$ cat src/rtl/wb_initiator.sv
// wb_initiator: single-transfer Wishbone classic master driven by valid/ready command and response ports
module wb_initiator #(
  parameter int          TIMEOUT  = 64,
  parameter logic [31:0] ERR_DATA = 32'hFFFF_FFFF
) (
  input  logic        wb_clk,
  input  logic        wb_rst,
  input  logic        cmd_valid,
  output logic        cmd_ready,
  input  logic        cmd_we,
  input  logic [31:0] cmd_adr,
  input  logic [31:0] cmd_dat,
  input  logic [3:0]  cmd_sel,
  output logic        rsp_valid,
  input  logic        rsp_ready,
  output logic [31:0] rsp_dat,
  output logic        rsp_err,
  output logic [31:0] wbm_adr_o,
  output logic [31:0] wbm_dat_o,
  input  logic [31:0] wbm_dat_i,
  output logic        wbm_we_o,
  output logic [3:0]  wbm_sel_o,
  output logic        wbm_cyc_o,
  output logic        wbm_stb_o,
  input  logic        wbm_ack_i,
  output logic        busy,
  output logic [7:0]  to_count
);
  typedef enum logic [1:0] {IDLE, BUS, RESP} state_t;
  state_t      state;
  logic [15:0] timer;
  assign cmd_ready = state == IDLE;
  always_ff @(posedge wb_clk) begin
    if (wb_rst) begin
      state     <= IDLE;
      timer     <= '0;
      rsp_valid <= 1'b0;
      rsp_err   <= 1'b0;
      rsp_dat   <= '0;
      wbm_cyc_o <= 1'b0;
      wbm_stb_o <= 1'b0;
      wbm_we_o  <= 1'b0;
      wbm_adr_o <= '0;
      wbm_dat_o <= '0;
      wbm_sel_o <= '0;
      busy      <= 1'b0;
      to_count  <= '0;
    end else begin
      case (state)
        IDLE: if (cmd_valid) begin
          wbm_adr_o <= cmd_adr;
          wbm_dat_o <= cmd_dat;
          wbm_sel_o <= cmd_sel;
          wbm_we_o  <= cmd_we;
          wbm_cyc_o <= 1'b1;
          wbm_stb_o <= 1'b1;
          timer     <= '0;
          busy      <= 1'b1;
          state     <= BUS;
        end
        BUS: if (wbm_ack_i) begin
          wbm_cyc_o <= 1'b0;
          wbm_stb_o <= 1'b0;
          wbm_we_o  <= 1'b0;
          rsp_dat   <= wbm_we_o ? '0 : wbm_dat_i;
          rsp_err   <= 1'b0;
          rsp_valid <= 1'b1;
          state     <= RESP;
        end else if (timer == 16'(TIMEOUT - 1)) begin
          wbm_cyc_o <= 1'b0;
          wbm_stb_o <= 1'b0;
          wbm_we_o  <= 1'b0;
          rsp_dat   <= ERR_DATA;
          rsp_err   <= 1'b1;
          rsp_valid <= 1'b1;
          to_count  <= to_count == 8'hFF ? to_count : to_count + 8'd1;
          state     <= RESP;
        end else begin
          timer <= timer + 16'd1;
        end
        RESP: if (rsp_ready) begin
          rsp_valid <= 1'b0;
          busy      <= 1'b0;
          state     <= IDLE;
        end
        default: state <= IDLE;
      endcase
    end
  end
endmodule

$ cat config.mk
export PLATFORM = ihp-sg13g2
export DESIGN_NAME = wb_initiator
export DESIGN_NICKNAME = d
export VERILOG_FILES = /design/src/rtl/wb_initiator.sv
export SDC_FILE = /design/constraint.sdc
export NUM_CORES = 1
export LEC_CHECK = 0
export ABC_CLOCK_PERIOD_IN_PS = 2290
export BUFFER_PORTS_ARGS = -buffer_cell sg13g2_buf_2
export CAP_MARGIN = 0
export CORE_AREA = 18 18 168 171
export DETAILED_ROUTE_END_ITERATION = 10
export DIE_AREA = 0 0 186 189
export PLACE_DENSITY = 0.79
export SLEW_MARGIN = 20
export SYNTH_ARGS = -nofsm -noshare
export SYNTH_HDL_FRONTEND = slang
export SYNTH_SLANG_ARGS = --single-unit
$ cat constraint.sdc
create_clock -name wb_clk -period 2.29 [get_ports wb_clk]
set_clock_uncertainty 0.1 [all_clocks]
set_input_delay 0.3435 -clock wb_clk [delete_from_list [all_inputs] [get_ports wb_clk]]
set_output_delay 0.3435 -clock wb_clk [all_outputs]
set_load 0.02 [all_outputs]
-- After elaboration in Yosys (flattened, before gate mapping)
Index checks and enable logic that the tools add are counted.
- $add $sub $neg: 2
- eq/ne operators: 9
- muxes and demuxes: 24
- bitwise operators: 2
- reductions and logical operators: 13
- operators by type and width (kind ; count):
    2-to-1 mux 32 bit ; 3
    2-to-1 mux 16 bit ; 3
    one-hot mux 16 bit (2 select lines) ; 1
    adder 16 x 1 -> 16 bit (second input constant) ; 1
    equality test 16 x 6 -> 1 bit (second input constant) ; 1
    AND reduction 3 bit ; 4
    adder 8 x 1 -> 8 bit (second input constant) ; 1
    equality test 8 bit (second input constant) ; 1
    2-to-1 mux 1 bit ; 8
    2-to-1 mux 2 bit ; 4
    != test 2 bit (second input constant) ; 4
    one-hot mux 1 bit (2 select lines) ; 4
    AND reduction 4 bit ; 2
    nonzero test 2 bit ; 4
    one-hot mux 2 bit (3 select lines) ; 1
    AND reduction 2 bit ; 2
    != test 3 bit (second input constant) ; 1
    equality test 2 x 1 -> 1 bit (second input constant) ; 1
    equality test 2 bit (second input constant) ; 1
    logical NOT 2 bit ; 1
    inverter 1 bit ; 2
- flip-flop bits (word level): 131
- bits of input ports: 106
- output and inout bits: 115
- word-level logic and storage cells: 62

-- Logic depth before layout (Yosys ltp)
Gate-level depths: netlist of the first run.
- word-level depth: 4
- mapped depth: 8
- depth with buffers taken out: 5

-- Worst setup path before layout of the first run
Ideal clock, no wire load.
- path type: input to register
- from: in wbm_ack_i
- to: reg timer[13]
- library setup time: 0.121 ns
- arrival: 1.139 ns
- setup slack: 0.930 ns
- cell stages on the path: 6
- cells stage by stage: buf_1 -> nand2b_1 -> a221oi_1 -> buf_2 -> nand4_1 -> nand2b_1
- longest elaborated chain between the ends: 2
- ends and longest elaborated chain (what ; line ; text):
    start: declaration ; 25 ; input logic wbm_ack_i,
    != test 2 bit (no source line) ; - ;
    AND reduction 4 bit (no source line) ; - ;
    end signal: assignment ; 79 ; timer <= timer + 16'd1;
    end: declaration ; 31 ; logic [15:0] timer;
No other way between the ends.
A chain may end at the register's enable or synchronous reset.

-- Worst setup path in the final report of the first run
- from: reg timer[9]
- to: reg rsp_dat[24]
- longest elaborated chain between the ends: 3
- ends and longest elaborated chain (what ; line ; text):
    equality test 16 x 6 -> 1 bit ; 69 ; end else if (timer == 16'(TIMEOUT - 1)) begin
    nonzero test 2 bit (no source line) ; - ;
    AND reduction 2 bit (no source line) ; - ;
    end signal: assignment ; 65 ; rsp_dat <= wbm_we_o ? '0 : wbm_dat_i;
    end: declaration ; 16 ; output logic [31:0] rsp_dat,
No other way between the ends.

==> impl_metrics.ini, run 1 <==
[die]
coreArea_sq_mm = 0.0226
die_y_um = 189
dieArea_sq_mm = 0.0352
dieWidth_um = 186
pin_count = 221
num_tap_cells = 0
rows = 40
start_util_pct = 48.6

[timing]
setup_violations = 0
grt_setup_unrepaired = no
setup_ws_ns = 0.564
finalCriticalPeriod_ns = 1.73
final-hold-violation-count = 0
maxSlewViolCount = 0
drv_fanout = 1
fmax_ghz = 0.579
setup_tns_ns = 0
tightest_slew_ns = 0.325
timing.hold.ws_ns = 0.0490
max-slew-margin-rel_pct = 87.0
period_share_pct = 75.4

[detailed_routing]
drt_first_iter_violations = 265
drtPass1Iterations = 4
finalWirelength_um = 25000
vias = 5440
routedWlPerCell_um = 23.7
viasPerCell = 5.16
drc = 0
antenna_left = 0

[finish]
drive_gt1_share_pct = 26.2
fillCellCount = 1089
finish.utilization_pct = 67.9
antenna_cells = 0
final_nets = 1159
area_growth_pct = 39.9

[setup_path]
critPathKind = flip-flop to flip-flop
cp_data_required_time_ns = 2.41
arrival_ns = 1.84
crit_fanout = 8
worst_setup_path_start_kind = flip-flop
end_kind = flip-flop

[power_and_ir_drop]
powerDensity_mw_per_mm2 = 434
p_leak_nw = 561
ir_drop_uv = 5280
power_mw = 6.68

[run]
drv_cap = 0

[yosys]
synth_top_area_share_pct = 58.4
ys_top_cells_by_count = nand2_1 (149), dfrbpq_1 (131), a21oi_1 (89), inv_1 (45), buf_1 (42)
yosysTopAreaCell = dfrbpq_1
ys.flop_type = dfrbpq_1
syn-cell-area_sq_mm = 0.0110
ys_seq_elements = 131
synth.distinct_cells = 31
yosysMostFrequentCell = nand2_1
synthTopCellsByArea = dfrbpq_1 (58%), nand2_1 (9.8%), a21oi_1 (7.3%), a221oi_1 (4.4%), nand2b_1 (3.2%)
avgSynthCellArea_sq_um = 17.2
seq_area_frac_synth_pct = 58.4
synthCells = 639
yosysWarningCount = 1

[status]
violations = fanout limit
run_status = complete, but fails checks

[global_routing]
grt_max_degree = 17
antenna_found_initial = 0
grt_overflow = 0
first_global_vias = 5636
grt.total_usage_pct = 9.44
grt_pass1_wl_um = 38100

[clock_network]
h-tree-depth = 5
cts_tree = built
clock_sinks = 131
root_buffer = buf_8
numCtsBuffers = 49
cts_max_path_buffers = 3
postCtsSetupBuffers = 0
holdBufCountCts = 0
clk_pin_slew_worst_paths_ns = 0.03
clock_latency_ns = 0.36
post_cts_resize_count = 0

[min_path]
min_path_type = input pin to flip-flop

[placement]
gp_congestion = 0.502
hpwl_um = 19800
io_buffers = 220
post-place-ws_ns = 0.557
==> metal layers <==
layer	share of wire, %	global-route usage [%]	up-vias	wire length [um]
Metal1	-	-	2942	-
Metal2	57	25.3	2412	14400
Metal4	2.3	0	0	582
Metal5	0	0	-	0
Metal3	40	13.6	86	10100
==> logic make-up after synthesis <==
family	after synthesis	synth area share (%)
and+or+nand+nor	258	19.6
buffers and inverters	98	7.26
other	1	0.0660
AOI/OAI and AO/OA	142	13.5
DFF	131	58.4
xor gates and xnor gates	9	1.19
==> placed cells by master, fill, tap and decap left out, types with 2 or more instances in the layout <==
master,Yosys,layout
a21oi_1,89,89
nor2b_1,3,3
a21o_1,3,3
nor4_1,3,3
nand4_1,6,6
buf_1,42,65
nand2_1,149,149
buf_16,3,16
a21oi_2,2,2
buf_8,2,33
dfrbpq_1,131,131
nand3b_1,2,2
o21ai_1,15,15
nand2b_1,39,39
and4_1,2,2
a221oi_1,33,33
inv_1,45,48
nand3_1,10,10
xor2_1,8,8
or3_1,4,4
and2_1,7,7
tiehi,1,131
buf_2,4,221
or4_1,4,4
nor2_1,17,17
nor4_2,3,3
nor3_1,7,7
==> flip-flops by register name, summed over array words and instances, names as in the netlist <==
name,count
state,2
wbm_we_o,1
wbm_adr_o,32
wbm_dat_o,32
to_count,8
timer,16
rsp_err,1
wbm_stb_o,1
busy,1
rsp_valid,1
wbm_sel_o,4
rsp_dat,32
==> worst paths after layout <==
check / startpoint / to / slack [ns] / depth (start not counted)
worst min register to register: wbm_adr_o[20] / wbm_adr_o[20] / 0.19 / 2
worst min-delay path: cmd_adr[29] / wbm_adr_o[29] / 0.05 / 3
worst max-delay path: timer[9] / rsp_dat[24] / 0.56 / 6
worst max register to register: timer[9] / rsp_dat[24] / 0.56 / 6
==> metrics by stage <==
| stage | cell area, sq um | cells |
|---|---|---|
| 2_1_floorplan | 11900 | 769 |
| 3_3_place_gp | 13900 | 1002 |
| 3_5_place_dp | 13900 | 1002 |
| 4_1_cts | 15400 | 1054 |
| 5_1_grt | 15400 | 1054 |
| 6_report | 15400 | 1054 |
==> layout make-up <==
| cell class | count | area (sq um) | area share, % |
|---|---|---|---|
| sequential | 131 | 6420 | 41.7 |
| multi-input combinational | 409 | 3770 | 24.5 |
| timing repair buffer | 286 | 2480 | 16.1 |
| clock buffer | 49 | 1500 | 9.78 |
| tie | 131 | 951 | 6.18 |
| inverter | 45 | 245 | 1.59 |
| clock inverter | 3 | 16.3 | 0.106 |
==> worst max-delay path, stage by stage, from the launching register on <==
cell and delay (ns):
dfrbpq_1 0.21, or4_1 0.26, nor4_2 0.27, a21oi_2 0.22
buf_1 0.19, buf_1 0.15, a221oi_1 0.18
==> report_power, final <==
part,internal (mW),switching [mW],total [mW]
registers,3.26,0.0401,3.30
logic,0.194,0.303,0.497
clock network,2.07,0.817,2.89
Power figures use the tool's default switching activity.
==> run 2, diff against run 1 <==
==> config.mk (replaced) <==
export PLATFORM = ihp-sg13g2
export DESIGN_NAME = wb_initiator
export DESIGN_NICKNAME = d
export VERILOG_FILES = /design/src/rtl/wb_initiator.sv
export SDC_FILE = /design/constraint.sdc
export NUM_CORES = 1
export LEC_CHECK = 0
export ABC_CLOCK_PERIOD_IN_PS = 1400
export BUFFER_PORTS_ARGS = -buffer_cell sg13g2_buf_2
export CAP_MARGIN = 0
export CORE_AREA = 18 18 174 177
export DETAILED_ROUTE_END_ITERATION = 10
export DIE_AREA = 0 0 192 195
export PLACE_DENSITY = 0.77
export SLEW_MARGIN = 20
export SYNTH_ARGS = -nofsm -noshare
export SYNTH_HDL_FRONTEND = slang
export SYNTH_SLANG_ARGS = --single-unit
==> constraint.sdc (replaced) <==
create_clock -name wb_clk -period 1.4 [get_ports wb_clk]
set_clock_uncertainty 0.1 [all_clocks]
set_input_delay 0.21 -clock wb_clk [delete_from_list [all_inputs] [get_ports wb_clk]]
set_output_delay 0.21 -clock wb_clk [all_outputs]
set_load 0.02 [all_outputs]
==> run 2 against run 1 <==
Effect of this change:
- the flow still finishes with violations (fanout limit)
- flip-flop and latch count is the same
- die area grew 6.5%
- final cell count grew 13%
- routed wire length grew 22%
- via count grew 17%
- total power grew 69%
- highest routed layer is now Metal5
==> impl_metrics.ini, run 2 (synthesized netlist as in run 1, its figures left out) <==
[status]
run_status = complete, but fails checks
violations = fanout limit

[timing]
setup_violations = 0
period_share_pct = 99.8
setup_tns_ns = 0
tightest_slew_ns = 0.325
grt_setup_unrepaired = yes
drv_fanout = 1
maxSlewViolCount = 0
final-hold-violation-count = 0
setup_ws_ns = 0.00290
finalCriticalPeriod_ns = 1.40
max-slew-margin-rel_pct = 87.1
fmax_ghz = 0.716

[clock_network]
clk_pin_slew_worst_paths_ns = 0.03
clock_latency_ns = 0.37
clock_sinks = 131
cts_max_path_buffers = 3
root_buffer = buf_8
numCtsBuffers = 49
cts_tree = built
h-tree-depth = 5

[global_routing]
grt.total_usage_pct = 10.7
grt_pass1_wl_um = 45700
antenna_found_initial = 0
grt_max_degree = 17
first_global_vias = 6370
grt_overflow = 0

[power_and_ir_drop]
ir_drop_uv = 8750
p_leak_nw = 574
powerDensity_mw_per_mm2 = 641

[detailed_routing]
drc = 0
finalWirelength_um = 30500
vias = 6344
viasPerCell = 5.30
drtPass1Iterations = 4
routedWlPerCell_um = 25.5
drt_first_iter_violations = 410
antenna_left = 0

[setup_path]
crit_start = timer[9]
worst_setup_path_start_kind = flip-flop
reg2reg_from = timer[9]
arrival_ns = 1.51
cp_data_required_time_ns = 1.51
critPathKind = flip-flop to flip-flop
crit_fanout = 8
end_kind = flip-flop

[finish]
antenna_cells = 0
mostFrequentLayoutCell = buf_2
stdcell_count = 1196
final_cell_mix = buf_2 (244), nand2_1 (149), tiehi (131), dfrbpq_1 (127), dlygate4sd3_1 (103)
drive_gt1_share_pct = 26.3
fillCellCount = 982
final_nets = 1301
finish.utilization_pct = 72.8
top_regs = rsp_dat: 32 flops, wbm_adr_o: 32 flops, wbm_dat_o: 32 flops
area_growth_pct = 59.6

[die]
start_util_pct = 45.6
rows = 41
die_y_um = 195
dieArea_sq_mm = 0.0374
pin_count = 221
coreArea_sq_mm = 0.0241
num_tap_cells = 0
dieWidth_um = 192

[placement]
io_buffers = 220
gp_congestion = 0.513
post-place-ws_ns = 0.00970
dp_cells = 1027
hpwl_um = 20400

[min_path]
min_path_type = input pin to flip-flop
worstHoldStart = wbm_ack_i

[run]
drv_cap = 0
## run 2: cell types whose count changed in the layout (fill, tap and decap cells not counted), moves of 4 or more
| cell | delta |
|---|---|
| dlygate4sd3_1 | +103 |
| dfrbpq_2 | +4 |
| dfrbpq_1 | -4 |
| buf_8 | +6 |
| buf_1 | +8 |
| buf_2 | +23 |
## run 2: worst paths after layout
check             cells past startpoint  slack (ns)       endpoint
hold reg to reg                       2        0.19  wbm_adr_o[20]
setup reg to reg                      7       0.003     rsp_dat[4]
hold / removal                        5        0.11       timer[5]
setup / recovery                      7       0.003     rsp_dat[4]
## run 2: stage by stage
step	cell area [sq um]	hold slack, ns	total power [mW]
floorplan	11900	0.172	5.88
finish	17600	0.105	11.3
global route	17600	0.0942	11.6
detailed placement	14100	0.189	6.26
global placement	14100	0.184	6.24
CTS	17300	0.0747	11.2
## run 2: cell type report
cell class                 count  area (sq um)  area share, %
sequential                   131          6420           36.6
timing repair buffer         428          4630           26.4
multi-input combinational    409          3780           21.6
clock buffer                  49          1500           8.57
tie                          131           951           5.42
inverter                      45           245           1.40
clock inverter                 3          16.3         0.0930
## run 2: what timing repair did
item / 4_1_cts / 5_1_grt
endpoints found under the hold margin: 104 / 0
hold buffers: 103 / 0
resized for setup: 3 / 29
setup buffers: 2 / 12
pin swaps: 2 / 25
endpoints found under the setup margin: 5 / 73
## run 2: where the power goes
group          switching [mW]  internal, mW  total, mW
combinational           0.561         0.509       1.07
clock                    1.41          3.39       4.79
sequential             0.0711          5.32       5.40
total                    2.04          9.22       11.3
## run 2: critical path, cell delays in order (launching register included)
cell      delay [ns]
dfrbpq_1        0.17
or4_1           0.24
nor4_2          0.15
buf_2           0.12
a21oi_2         0.08
buf_8           0.12
buf_16          0.08
a221oi_1        0.18
## run 2: routing by layer
metal	routed length (um)	share of wire (%)	global-route usage (%)
Metal4	1410	4.6	0.605
Metal3	11600	38	14.5
Metal5	27	0.088	0
Metal2	17500	57	29.1
==> run 3, diff against run 2 <==
--- a/config.mk
+++ b/config.mk
@@ -5,7 +5,7 @@
 export SDC_FILE = /design/constraint.sdc
 export NUM_CORES = 1
 export LEC_CHECK = 0
-export ABC_CLOCK_PERIOD_IN_PS = 1400
+export ABC_CLOCK_PERIOD_IN_PS = 1200
 export BUFFER_PORTS_ARGS = -buffer_cell sg13g2_buf_2
 export CAP_MARGIN = 0
 export CORE_AREA = 18 18 174 177
==> constraint.sdc (replaced) <==
create_clock -name wb_clk -period 1.2 [get_ports wb_clk]
set_clock_uncertainty 0.1 [all_clocks]
set_input_delay 0.18 -clock wb_clk [delete_from_list [all_inputs] [get_ports wb_clk]]
set_output_delay 0.18 -clock wb_clk [all_outputs]
set_load 0.02 [all_outputs]
==> run 3 against run 2 <==
Effect of this change:
- critical path type unchanged
- fmax decreased by 2.4%
- non-clock buffer count increased by 46
- sequential power increased by 17%
- combinational power increased by 27%
- flip-flop and latch count unchanged
- global-route usage increased by 0.69 points
- register-to-register slack got worse by 0.23 ns
- count of clock-buffer cells in the layout increased by 2
- die area unchanged
- highest routed layer unchanged
- critical path depth increased by 1
- sequential share of layout area decreased by 1.4 points
- the run ends with fanout limit, setup timing unresolved
- largest cell class unchanged
==> impl_metrics.ini, run 3 (synthesized netlist as in run 1, its figures left out) <==
[setup_path]
crit_slowest_cell = or4_1
cp_data_required_time_ns = 1.31
crit_fanout = 8
end_kind = flip-flop
critPathKind = flip-flop to flip-flop
crit_chain = or4_1 -> nor4_2 -> buf_2 -> a21oi_2 -> buf_8 -> buf_1 -> buf_8 -> a221oi_1
critPathMaxStageDelay_ns = 0.23
crit_buf_inv = 4
worst_setup_path_start_kind = flip-flop
critPathTopFamily = buffers and inverters
cp_common_cell = buf_8
arrival_ns = 1.54

[global_routing]
grt_overflow = 0
antenna_found_initial = 0
grt.total_usage_pct = 11.4
grt_pass1_wl_um = 48800
first_global_vias = 6772
grt_max_degree = 17

[detailed_routing]
antenna_left = 0
finalWirelength_um = 33500
drc = 0
viasPerCell = 5.47
route.metal4.wl_um = 2070
routedWlPerCell_um = 26.9
drtPass1Iterations = 5
vias = 6800
wl_metal3_um = 13300
wl_metal2_um = 18000
drt_first_iter_violations = 577

[timing]
fmax_ghz = 0.699
grt_setup_unrepaired = yes
maxSlewViolCount = 0
setup_violations = 61
max-slew-margin-rel_pct = 92.4
tightest_slew_ns = 0.190
finalCriticalPeriod_ns = 1.43
period_share_pct = 119
setup_ws_ns = -0.231
drv_fanout = 1
setup_tns_ns = -7.81
final-hold-violation-count = 0

[power_and_ir_drop]
ir_drop_uv = 11800
p_leak_nw = 555
powerDensity_mw_per_mm2 = 729
power_mw = 13.3

[die]
rows = 41
dieArea_sq_mm = 0.0374
die_y_um = 195
pin_count = 221
dieWidth_um = 192
start_util_pct = 45.6
coreArea_sq_mm = 0.0241
num_tap_cells = 0

[finish]
drive_gt1_share_pct = 28.5
finish.utilization_pct = 75.6
top_regs = rsp_dat: 32 flops, wbm_adr_o: 32 flops, wbm_dat_o: 32 flops
final_nets = 1347
fillCellCount = 905
mostFrequentLayoutCell = buf_2
ff_latch_area_sq_mm = 0.00643
final_cell_mix = buf_2 (250), nand2_1 (146), tiehi (131), dfrbpq_1 (126), dlygate4sd3_1 (103)
antenna_cells = 0
multi_input_area_sq_mm = 0.00386
area_growth_pct = 65.8
postLayoutCellArea_sq_mm = 0.0182

[status]
violations = fanout limit, setup timing
run_status = complete, but fails checks

[run]
drv_cap = 0

[clock_network]
clock_sinks = 131
clk_pin_slew_worst_paths_ns = 0.02
root_buffer = buf_8
cts_tree = built
numCtsBuffers = 49
h-tree-depth = 5
clock_latency_ns = 0.36
cts_max_path_buffers = 3

[placement]
io_buffers = 220
gp_congestion = 0.562
hpwl_um = 20400
place_area_sq_mm = 0.0146

[min_path]
min_path_type = input pin to flip-flop
==> run 3: final timing paths <==
path,slack [ns],start,cells after the start,endpoint
worst min register to register,0.19,wbm_adr_o[7],2,wbm_adr_o[7]
worst max register to register,-0.23,timer[10],8,rsp_dat[30]
worst max-delay path,-0.23,timer[10],8,rsp_dat[30]
worst min-delay path,0.07,wbm_ack_i,4,timer[8]
==> run 3: per-stage QoR <==
step                std cells  setup slack [ns]  hold WS [ns]
finish                   1244            -0.231        0.0696
global placement         1067            -0.102         0.182
floorplan                 769           -0.0744         0.173
global route             1244            -0.343        0.0695
detailed placement       1069            -0.147         0.188
CTS                      1233            -0.121        0.0453
==> run 3: what timing repair did <==
action,CTS,global route
resized for setup,22,38
setup buffers,7,15
pin swaps,23,29
endpoints found under the hold margin,104,0
setup endpoints to repair,61,95
hold buffers,103,0
==> run 3: layer usage <==
layer,global-route usage (%),vias to the layer above,share of wire (%)
Metal1,-,3325,-
Metal2,30.4,3159,54
Metal3,16.1,314,40
Metal4,0.465,2,6.2
Metal5,0,-,0.13
==> run 3: area by class of cell <==
type | instances | share of cell area, %
Clock buffer | 51 | 8.33
Sequential cell | 131 | 35.2
Tie cell | 131 | 5.21
Multi-Input combinational cell | 409 | 21.2
Inverter | 45 | 1.34
Timing Repair Buffer | 474 | 28.6
Clock inverter | 3 | 0.0896
==> run 3: tightest hold or removal path: stages <==
cell and delay, ns:
buf_2 0.10, nor2_1 0.09, a21oi_2 0.08, nor3_2 0.04
==> run 3: report_power, final <==
group          total (mW)  internal (mW)  switching [mW]
Combinational        1.36          0.655           0.700
Sequential           6.31           6.21          0.0924
Clock                5.62           3.97            1.65
